[src/rtl/laser_pkg.sv]
// Shared encodings for the multi-channel laser driver: channel modes,
// fault codes and global arm-FSM states.
package laser_pkg;

  localparam logic [1:0] MODE_OFF   = 2'b00;
  localparam logic [1:0] MODE_PWM   = 2'b01;
  localparam logic [1:0] MODE_PULSE = 2'b10;
  localparam logic [1:0] MODE_CW    = 2'b11;

  localparam logic [1:0] FC_NONE      = 2'b00;
  localparam logic [1:0] FC_INTERLOCK = 2'b01;
  localparam logic [1:0] FC_WATCHDOG  = 2'b10;

  localparam logic [1:0] ST_DISARMED = 2'b00;
  localparam logic [1:0] ST_ARMED    = 2'b01;
  localparam logic [1:0] ST_FAULT    = 2'b10;

endpackage

[src/rtl/laser_channel.sv]
// One emitter channel: mode mux, registered PWM compare and the
// single-pulse counter with its busy/done handshake.
module laser_channel
  import laser_pkg::*;
#(
  parameter int PWM_W   = 8,
  parameter int PULSE_W = 32
) (
  input  logic               clk_i,
  input  logic               reset_i,
  input  logic [1:0]         mode_i,
  input  logic [PWM_W-1:0]   duty_i,
  input  logic [PWM_W-1:0]   pwm_cnt_i,
  input  logic               armed_i,
  input  logic               stay_armed_i,
  input  logic               pulse_start_i,
  input  logic [PULSE_W-1:0] pulse_len_i,
  output logic               raw_o,
  output logic               busy_o,
  output logic               done_o
);

  logic               raw_q, raw_d;
  logic               busy_q, busy_d;
  logic               done_q, done_d;
  logic [PULSE_W-1:0] cnt_q, cnt_d;
  logic               pwm_raw;
  logic               pulse_raw;

  always_comb begin
    // All-ones duty is forced high so 100% really means every cycle.
    pwm_raw   = (&duty_i) | (pwm_cnt_i < duty_i);
    busy_d    = busy_q;
    cnt_d     = cnt_q;
    done_d    = 1'b0;
    pulse_raw = 1'b0;
    // Abort (no done strobe) when leaving PULSE mode or leaving ARMED.
    if ((mode_i != MODE_PULSE) || !stay_armed_i) begin
      busy_d = 1'b0;
      cnt_d  = '0;
    end else if (busy_q) begin
      if (cnt_q <= PULSE_W'(1)) begin
        busy_d = 1'b0;
        done_d = 1'b1;
        cnt_d  = '0;
      end else begin
        cnt_d     = cnt_q - 1'b1;
        pulse_raw = 1'b1;
      end
    end else if (pulse_start_i && armed_i) begin
      busy_d    = 1'b1;
      cnt_d     = pulse_len_i;
      pulse_raw = |pulse_len_i;
    end

    raw_d = 1'b0;
    case (mode_i)
      MODE_PWM:   raw_d = pwm_raw;
      MODE_PULSE: raw_d = pulse_raw;
      MODE_CW:    raw_d = 1'b1;
      default:    raw_d = 1'b0;
    endcase
  end

  always_ff @(posedge clk_i) begin
    if (reset_i) begin
      raw_q  <= 1'b0;
      busy_q <= 1'b0;
      done_q <= 1'b0;
      cnt_q  <= '0;
    end else begin
      raw_q  <= raw_d;
      busy_q <= busy_d;
      done_q <= done_d;
      cnt_q  <= cnt_d;
    end
  end

  assign raw_o  = raw_q;
  assign busy_o = busy_q;
  assign done_o = done_q;

endmodule

[src/rtl/laser_driver_mc.sv]
// Multi-channel laser driver top: global arm/interlock/watchdog FSM, shared
// PWM counter, per-channel engines and final interlock gating of the pads.
module laser_driver_mc
  import laser_pkg::*;
#(
  parameter int NUM_CH    = 4,
  parameter int PWM_W     = 8,
  parameter int PULSE_W   = 32,
  parameter int WD_CYCLES = 100000
) (
  input  logic                      clk,
  input  logic                      reset,
  input  logic                      interlock_safe,
  input  logic                      arm,
  input  logic                      fault_clear,
  input  logic                      wd_kick,
  input  logic [2*NUM_CH-1:0]       ch_mode,
  input  logic [PWM_W*NUM_CH-1:0]   ch_duty,
  input  logic [NUM_CH-1:0]         pulse_start,
  input  logic [PULSE_W*NUM_CH-1:0] pulse_len,
  output logic [NUM_CH-1:0]         laser_out,
  output logic [NUM_CH-1:0]         pulse_busy,
  output logic [NUM_CH-1:0]         pulse_done,
  output logic                      armed,
  output logic                      fault,
  output logic [1:0]                fault_code
);

  localparam logic [31:0] WD_LAST = 32'(WD_CYCLES - 1);

  logic [1:0]        state_q, state_d;
  logic [1:0]        code_q, code_d;
  logic [31:0]       wd_q, wd_d;
  logic [PWM_W-1:0]  pwm_q;
  logic              wd_expire;
  logic              armed_now;
  logic              stay_armed;
  logic [NUM_CH-1:0] ch_raw;

  always_comb begin
    wd_expire = (WD_CYCLES != 0) && (state_q == ST_ARMED) && !wd_kick && (wd_q == WD_LAST);
    state_d   = state_q;
    code_d    = code_q;
    wd_d      = wd_q;
    case (state_q)
      ST_DISARMED: begin
        if (arm && interlock_safe) begin
          state_d = ST_ARMED;
          wd_d    = '0;
        end
      end
      ST_ARMED: begin
        wd_d = wd_kick ? '0 : wd_q + 1'b1;
        // Interlock outranks the watchdog when both hit in one cycle.
        if (!interlock_safe) begin
          state_d = ST_FAULT;
          code_d  = FC_INTERLOCK;
        end else if (wd_expire) begin
          state_d = ST_FAULT;
          code_d  = FC_WATCHDOG;
        end else if (!arm) begin
          state_d = ST_DISARMED;
        end
      end
      ST_FAULT: begin
        if (fault_clear && interlock_safe) begin
          state_d = ST_DISARMED;
          code_d  = FC_NONE;
        end
      end
      default: begin
        state_d = ST_DISARMED;
        code_d  = FC_NONE;
      end
    endcase
  end

  always_ff @(posedge clk) begin
    if (reset) begin
      state_q <= ST_DISARMED;
      code_q  <= FC_NONE;
      wd_q    <= '0;
      pwm_q   <= '0;
    end else begin
      state_q <= state_d;
      code_q  <= code_d;
      wd_q    <= wd_d;
      pwm_q   <= pwm_q + 1'b1;
    end
  end

  assign armed_now  = (state_q == ST_ARMED);
  assign stay_armed = (state_d == ST_ARMED);

  for (genvar g = 0; g < NUM_CH; g++) begin : g_ch
    laser_channel #(
      .PWM_W   (PWM_W),
      .PULSE_W (PULSE_W)
    ) u_ch (
      .clk_i         (clk),
      .reset_i       (reset),
      .mode_i        (ch_mode[2*g +: 2]),
      .duty_i        (ch_duty[PWM_W*g +: PWM_W]),
      .pwm_cnt_i     (pwm_q),
      .armed_i       (armed_now),
      .stay_armed_i  (stay_armed),
      .pulse_start_i (pulse_start[g]),
      .pulse_len_i   (pulse_len[PULSE_W*g +: PULSE_W]),
      .raw_o         (ch_raw[g]),
      .busy_o        (pulse_busy[g]),
      .done_o        (pulse_done[g])
    );
  end

  // Combinational on interlock_safe so an interlock drop kills the pads immediately.
  assign laser_out  = ch_raw & {NUM_CH{armed_now & interlock_safe}};
  assign armed      = armed_now;
  assign fault      = (state_q == ST_FAULT);
  assign fault_code = code_q;

endmodule

[config.mk]
export PLATFORM = ihp-sg13g2
export DESIGN_NAME = laser_driver_mc
export DESIGN_NICKNAME = d
export VERILOG_FILES = /design/src/rtl/laser_pkg.sv /design/src/rtl/laser_channel.sv /design/src/rtl/laser_driver_mc.sv
export SDC_FILE = /design/constraint.sdc
export NUM_CORES = 1
export LEC_CHECK = 0
export BUFFER_PORTS_ARGS = -buffer_cell sg13g2_buf_1
export CAP_MARGIN = 0
export CORE_MARGIN = 25
export CORE_UTILIZATION = 46
export DETAILED_ROUTE_END_ITERATION = 8
export PLACE_DENSITY = 0.66
export RECOVER_POWER = 50
export SKIP_LAST_GASP = 1
export SLEW_MARGIN = 20
export SYNTH_ARGS = -nofsm -noshare
export SYNTH_HDL_FRONTEND = slang
export SYNTH_SLANG_ARGS = --single-unit
export TNS_END_PERCENT = 100
[constraint.sdc]
create_clock -name clk -period 1.7 [get_ports clk]
set_input_delay 0.17 -clock clk [delete_from_list [all_inputs] [get_ports clk]]
set_output_delay 0.17 -clock clk [all_outputs]
set_load 0.02 [all_outputs]
## Yosys cells after proc, flatten, opt, wreduce, memory -nomap -nowiden

Cells that the tools add are included.

| word-level totals | value |
|---|---|
| bits in registers | 184 |
| output and inout port bits | 16 |

| operators by class | value |
|---|---|
| add/sub/neg operators | 6 |
| order comparisons | 8 |
| equal/unequal tests | 23 |
| multiplexer cells | 57 |
| bitwise logic cells | 11 |
| reduce and logical (&&, ||, !) cells | 38 |

Operators with widths:

| kind | number |
|---|---|
| 32-bit two-way mux | 14 |
| 32-bit by 1-bit <= comparator with 1-bit output (second input constant) | 4 |
| 32-bit OR reduction | 4 |
| 32-bit by 1-bit subtractor with 32-bit output (second input constant) | 4 |
| 32-bit one-hot mux with 2 select lines | 1 |
| 32-bit by 1-bit adder with 32-bit output (second input constant) | 1 |
| 32-bit by 17-bit == test with 1-bit output (second input constant) | 1 |
| 8-bit < comparator | 4 |
| 8-bit AND reduction | 4 |
| 1-bit two-way mux | 28 |
| 2-bit == test (second input constant) | 9 |
| 2-bit two-way mux | 8 |
| 2-bit by 1-bit == test with 1-bit output (second input constant) | 6 |
| 1-bit one-hot mux with 3 select lines | 4 |
| 2-bit one-hot mux with 3 select lines | 2 |
| 3-bit OR reduction | 4 |
| 2-bit inequality test (second input constant) | 5 |
| 2-bit nonzero test | 5 |
| 8-bit by 1-bit adder with 8-bit output (second input constant) | 1 |
| 1-bit logical AND | 8 |
| 2-bit OR reduction | 4 |
| 1-bit NOT | 5 |
| 4-bit bitwise AND | 1 |
| 1-bit logical OR | 4 |
| 8 further kinds | 12 |

## Logic depth before layout (Yosys ltp)

| depth | value |
|---|---|
| depth after elaboration | 11 |
| gate-level depth with buffers | 11 |
| mapped depth without buffers | 6 |

## Modules after synthesis

Synthesis repeated with hierarchy kept, for this count alone.

| second synthesis, totals | value |
|---|---|
| cell total of the unflattened synthesis | 1541 |
| area, all modules | 22262.0 µm² |

Modules (own cells, without submodules):

| module | instances | cells each | area each (µm²) | seq. area each (µm²) |
|---|---|---|---|---|
| laser_channel | 4 | 317 | 4464.6 | 1714.6 |
| laser_driver_mc | 1 | 273 | 4403.5 | 2155.5 |

## Worst setup path after synthesis

No wires, ideal clock.

| path | value |
|---|---|
| path kind | register to register |
| from | register wd_q[2] |
| to | register wd_q[31] |
| data arrival time | 1317 ps |
| data required time | 1582 ps |
| setup slack | 265 ps |
| stages on the path, launching flop included | 8 |
| buffers on the path | 1 |
| period minus slack after synthesis | 1435 ps |
| cell sequence | dfrbpq_1 -> nand3_1 -> or3_1 -> buf_2 -> nor4_2 -> and4_1 -> nand4_1 -> mux2_1 |

| between the ends | value |
|---|---|
| longest elaborated chain between the ends | 3 |

Ends and longest elaborated chain:

| item | RTL line | RTL |
|---|---|---|
| start: declaration | laser_driver_mc.sv:33 | `logic [31:0] wd_q, wd_d;` |
| start signal: assignment | laser_driver_mc.sv:87 | `wd_q <= wd_d;` |
| 32-bit by 1-bit adder with 32-bit output | laser_driver_mc.sv:53 | `wd_d = wd_kick ? '0 : wd_q + 1'b1;` |
| 32-bit two-way mux | laser_driver_mc.sv:53 |  |
| 32-bit one-hot mux with 2 select lines | laser_driver_mc.sv:45 | `case (state_q)` |

Every way passes these cells.
A chain may end at the register's enable or synchronous reset.

## Worst setup path in the final report

| path | value |
|---|---|
| from | register state_q[0] |
| to | output laser_out[3] |

| between the ends | value |
|---|---|
| longest elaborated chain between the ends | 3 |

Ends and longest elaborated chain:

| item | RTL line | RTL |
|---|---|---|
| start: declaration | laser_driver_mc.sv:31 | `logic [1:0] state_q, state_d;` |
| start signal: assignment | laser_driver_mc.sv:85 | `state_q <= state_d;` |
| 2-bit by 1-bit == test with 1-bit output | laser_driver_mc.sv:92 | `assign armed_now = (state_q == ST_ARMED);` |
| 1-bit bitwise AND | laser_driver_mc.sv:116 | `assign laser_out = ch_raw & {NUM_CH{armed_now & interlock_safe}};` |
| 4-bit bitwise AND | laser_driver_mc.sv:116 |  |
| end: declaration | laser_driver_mc.sv:21 | `output logic [NUM_CH-1:0] laser_out,` |

Every way passes these cells.

==> out/metrics.csv <==
stage,metric,value,unit
drt,vias,13300,
power_and_ir_drop,power.combinational.fraction,5.3,%
sta,final_hold_viol_count,0,
sta,timing.max_slew.rel_slack,85.3,%
cts,cts.reportedPaths.clkPinSlew,0.03,ns
layout,insertedDiodeCount,0,
sta,report.final.slew_viol_count,0,
setup_path,timing.setup.critical_path_class,reg2out,
cts,clkSinkCount,184,
synth,netlist_area,22700,µm²
layout,most_common_cell_after_layout_fill_and_taps_aside,buf_1,
cts,cts-buffers-inserted,49,
placed_design,post-place-cells,2030,
layout,syn2layout_area_growth,22.1,%
sta,final.setup_skew,0.0149,ns
cts,cts_max_level,5,
layout,instances_no_fill,2116,
synth,syn-mean-instance-area,14.0,µm²
placed_design,gp_routability_congestion,0.577,
setup_path,worstPathRequired,1.53,ns
outcome,status,"complete, but fails checks",
floorplan,fp.coreArea,48500,µm²
global_route,grt_max_degree,17,
synth,post_synthesis_cells,1617,
setup_path,critical_path_arrival,1.43,ns
cts,clockRootBuffer,buf_8,
sta,fin_setup_tns,0,ns
drt,totalWireLength,57500,µm
power_and_ir_drop,share_seq_of_total_power,55.0,%
sta,worst_slew_pin_slew,0.369,ns
setup_path,crit_end_category,primary output,
synth,yosys.area_share.xor_xnor,2.30,%
cts,cts_tree,built,
floorplan,fp.dieW,272,µm
power_and_ir_drop,cellLeakagePower,1410,nW
global_route,grt_pass1_wl,88800,µm
layout,final_nets,2288,
global_route,number_of_antenna_violations_at_the_first_check_in_global_routing,0,
drt,remaining_drc_errors,0,
power_and_ir_drop,vdd.ir_drop.worst,0.0153,V
synth,synth_comb_area_leader,simple AND/OR/NAND/NOR gates,
placed_design,place.port_buffers,193,
drt,post_drt_wl_per_cell,27.2,µm
cts,worst_skew_pair.late_latency,0.38,ns
setup_path,cp_max_fo,8,
power_and_ir_drop,p_int,8.91,mW
layout,final_util,57.1,%
global_route,number_of_global_route_vias_before_repair,13300,
drt,drt_first_pass_iters,5,
cts,number_of_buffers_on_the_longest_clock_path,3,
synth,synth_warnings,1,
floorplan,tap-cell-count,0,
sta,max_fanout_violation_count,1,
power_and_ir_drop,switching_power,1.81,mW
floorplan,ios,194,
sta,max_freq,624,MHz
synth,yosysUniqueCellTypes,32,
synth,synth-compound-area-share,19.1,%
power_and_ir_drop,clock_power_share,39.7,%
sta,finalSetupViolations,0,
outcome,violated_checks,fanout limit,
flow_run,max_cap_violations,0,
layout,drive_gt1_share,5.15,%
floorplan,cell_rows,58,
power_and_ir_drop,power.density_cell_area,387,nW/µm²
min_path,hold_class,in2reg,
drt,dr.first_iter.drc_count,794,
floorplan,fp.dieH,272,µm
synth,synth_sequential_area_ratio,39.7,%
global_route,groute.usage.overall,10.1,%
sta,post-route-min-period,1.60,ns
sta,grt_setup_unrepaired,true,
drt,antenna_left,0,
synth,synth.ff_latch_count,184,
synth,muxShareOfSynthArea,0.320,%
floorplan,initial_core_utilization,46.8,%
setup_path,critPathLaunchType,flop,
synth,synth_simple_gate_area_share,32.0,%
global_route,grt.overflow.total,0,
drt,post_drt_via_cell_ratio,6.26,
sta,layout_worst_path_cycle_share,94.2,%
floorplan,die_area,74000,µm²
placed_design,dp_hpwl,46700,µm
power_and_ir_drop,switching_share,16.9,%
layout,layout_common_cells,"buf_1, dfrbpq_1, tiehi",
==> what timing repair did <==
item	CTS	global route
pin swaps	1	6
hold endpoints to repair	8	7
setup buffers	1	13
hold buffers	8	7
setup endpoints to repair	4	97
gates resized for setup	4	10
==> worst paths after layout <==
kind                                         endpoint  cells past startpoint                           startpoint  slack (ns)
setup / recovery                         laser_out[3]                      6                state_q[0]$_SDFF_PP0_         0.1
hold reg to reg    g_ch[0].u_ch.cnt_q[9]$_SDFFE_PP0P_                      2   g_ch[0].u_ch.cnt_q[9]$_SDFFE_PP0P_        0.31
hold / removal    g_ch[1].u_ch.cnt_q[14]$_SDFFE_PP0P_                      3                        pulse_len[46]        0.04
setup reg to reg  g_ch[1].u_ch.cnt_q[29]$_SDFFE_PP0P_                      7  g_ch[1].u_ch.cnt_q[16]$_SDFFE_PP0P_        0.11
==> cell usage after synthesis <==
| library cell | number | area share [%] |
|---|---|---|
| a21oi_1 | 172 | 6.9 |
| nand4_1 | 36 | 1.7 |
| xnor2_1 | 23 | 1.5 |
| nor2_2 | 1 | 0.048 |
| or2_1 | 20 | 0.80 |
| tiehi | 1 | 0.032 |
| nand2_1 | 72 | 2.3 |
| nand2b_1 | 32 | 1.3 |
| nand3b_1 | 23 | 1.3 |
| mux2_1 | 4 | 0.32 |
| xor2_1 | 13 | 0.83 |
| a22oi_1 | 58 | 2.8 |
| buf_2 | 43 | 1.7 |
| and4_1 | 5 | 0.32 |
| nor2_1 | 118 | 3.8 |
| and3_1 | 45 | 2.5 |
| nor2b_1 | 68 | 2.7 |
| nand3_1 | 48 | 1.9 |
| and2_1 | 31 | 1.2 |
| or4_1 | 7 | 0.45 |
| dfrbpq_1 | 184 | 40 |
| a21o_1 | 26 | 1.5 |
| inv_1 | 59 | 1.4 |
| a221oi_1 | 32 | 2.0 |
| o21ai_1 | 149 | 6.0 |
| nor3_2 | 1 | 0.072 |
| buf_4 | 1 | 0.064 |
| nor3_1 | 128 | 5.1 |
| nor4_1 | 83 | 4.0 |
| nor4_2 | 18 | 1.7 |
| buf_1 | 104 | 3.3 |
| or3_1 | 12 | 0.67 |
==> worst max-delay path: stages, from the launching register on <==
cell and delay, ns:
dfrbpq_1 0.24, nor2b_2 0.16, buf_8 0.12, buf_1 0.10
and2_2 0.17, and2_1 0.14, buf_2 0.13
==> cell families after synthesis <==
family | count (synthesis)
AO/OA/AOI/OAI | 437
XOR/XNOR | 36
buffers and inverters | 207
flip-flops | 184
multiplexers | 4
other | 1
AND/OR/NAND/NOR | 748
==> cell type report <==
class,count,area [µm²]
clock buffers,49,1500
clock inverters,8,43.5
fillers,2782,20800
inverters,59,321
multi-input cells,1225,12200
flip-flops and latches,184,9010
tie cells,184,1340
repair buffers,407,3240
==> power groups by stage <==
| stage | clock (mW) | sequential [mW] | combinational [mW] |
|---|---|---|---|
| 2_1_floorplan | 0 | 5.94 | 0.287 |
| 3_3_place_gp | 0 | 5.95 | 0.527 |
| 3_5_place_dp | 0 | 5.95 | 0.532 |
| 4_1_cts | 4.31 | 5.89 | 0.548 |
| 5_1_grt | 4.52 | 5.89 | 0.632 |
| 6_report | 4.25 | 5.90 | 0.572 |
==> sequential cells by signal, summed over array words and instances (netlist names) <==
register and count:
fault_code 2, g_ch.u_ch.busy_o 4, g_ch.u_ch.cnt_q 128, g_ch.u_ch.done_o 4, g_ch.u_ch.raw_o 4, pwm_q 8, state_q 2, wd_q 32
==> layer usage <==
| metal | part of all wire (%) | vias up | GRT usage, % | routed length [µm] |
|---|---|---|---|---|
| Metal1 | - | 6806 | - | - |
| Metal2 | 51 | 6098 | 25.0 | 29500 |
| Metal3 | 45 | 346 | 16.2 | 25600 |
| Metal4 | 4.0 | 0 | 0.229 | 2300 |
| Metal5 | 0 | - | 0 | 0 |
==> per-stage QoR <==
stage	setup slack (ns)	cell area [µm²]	power (mW)	hold slack, ns
floorplan	0.265	24000	6.23	0.272
global placement	0.0921	25700	6.48	0.298
detailed placement	0.0371	25700	6.48	0.297
CTS	-0.00471	27400	10.8	0.00348
global route	-0.0489	27700	11.0	0.00373
finish	0.0981	27700	10.7	0.0356
Note: power is estimated with default switching activity, not from simulation.
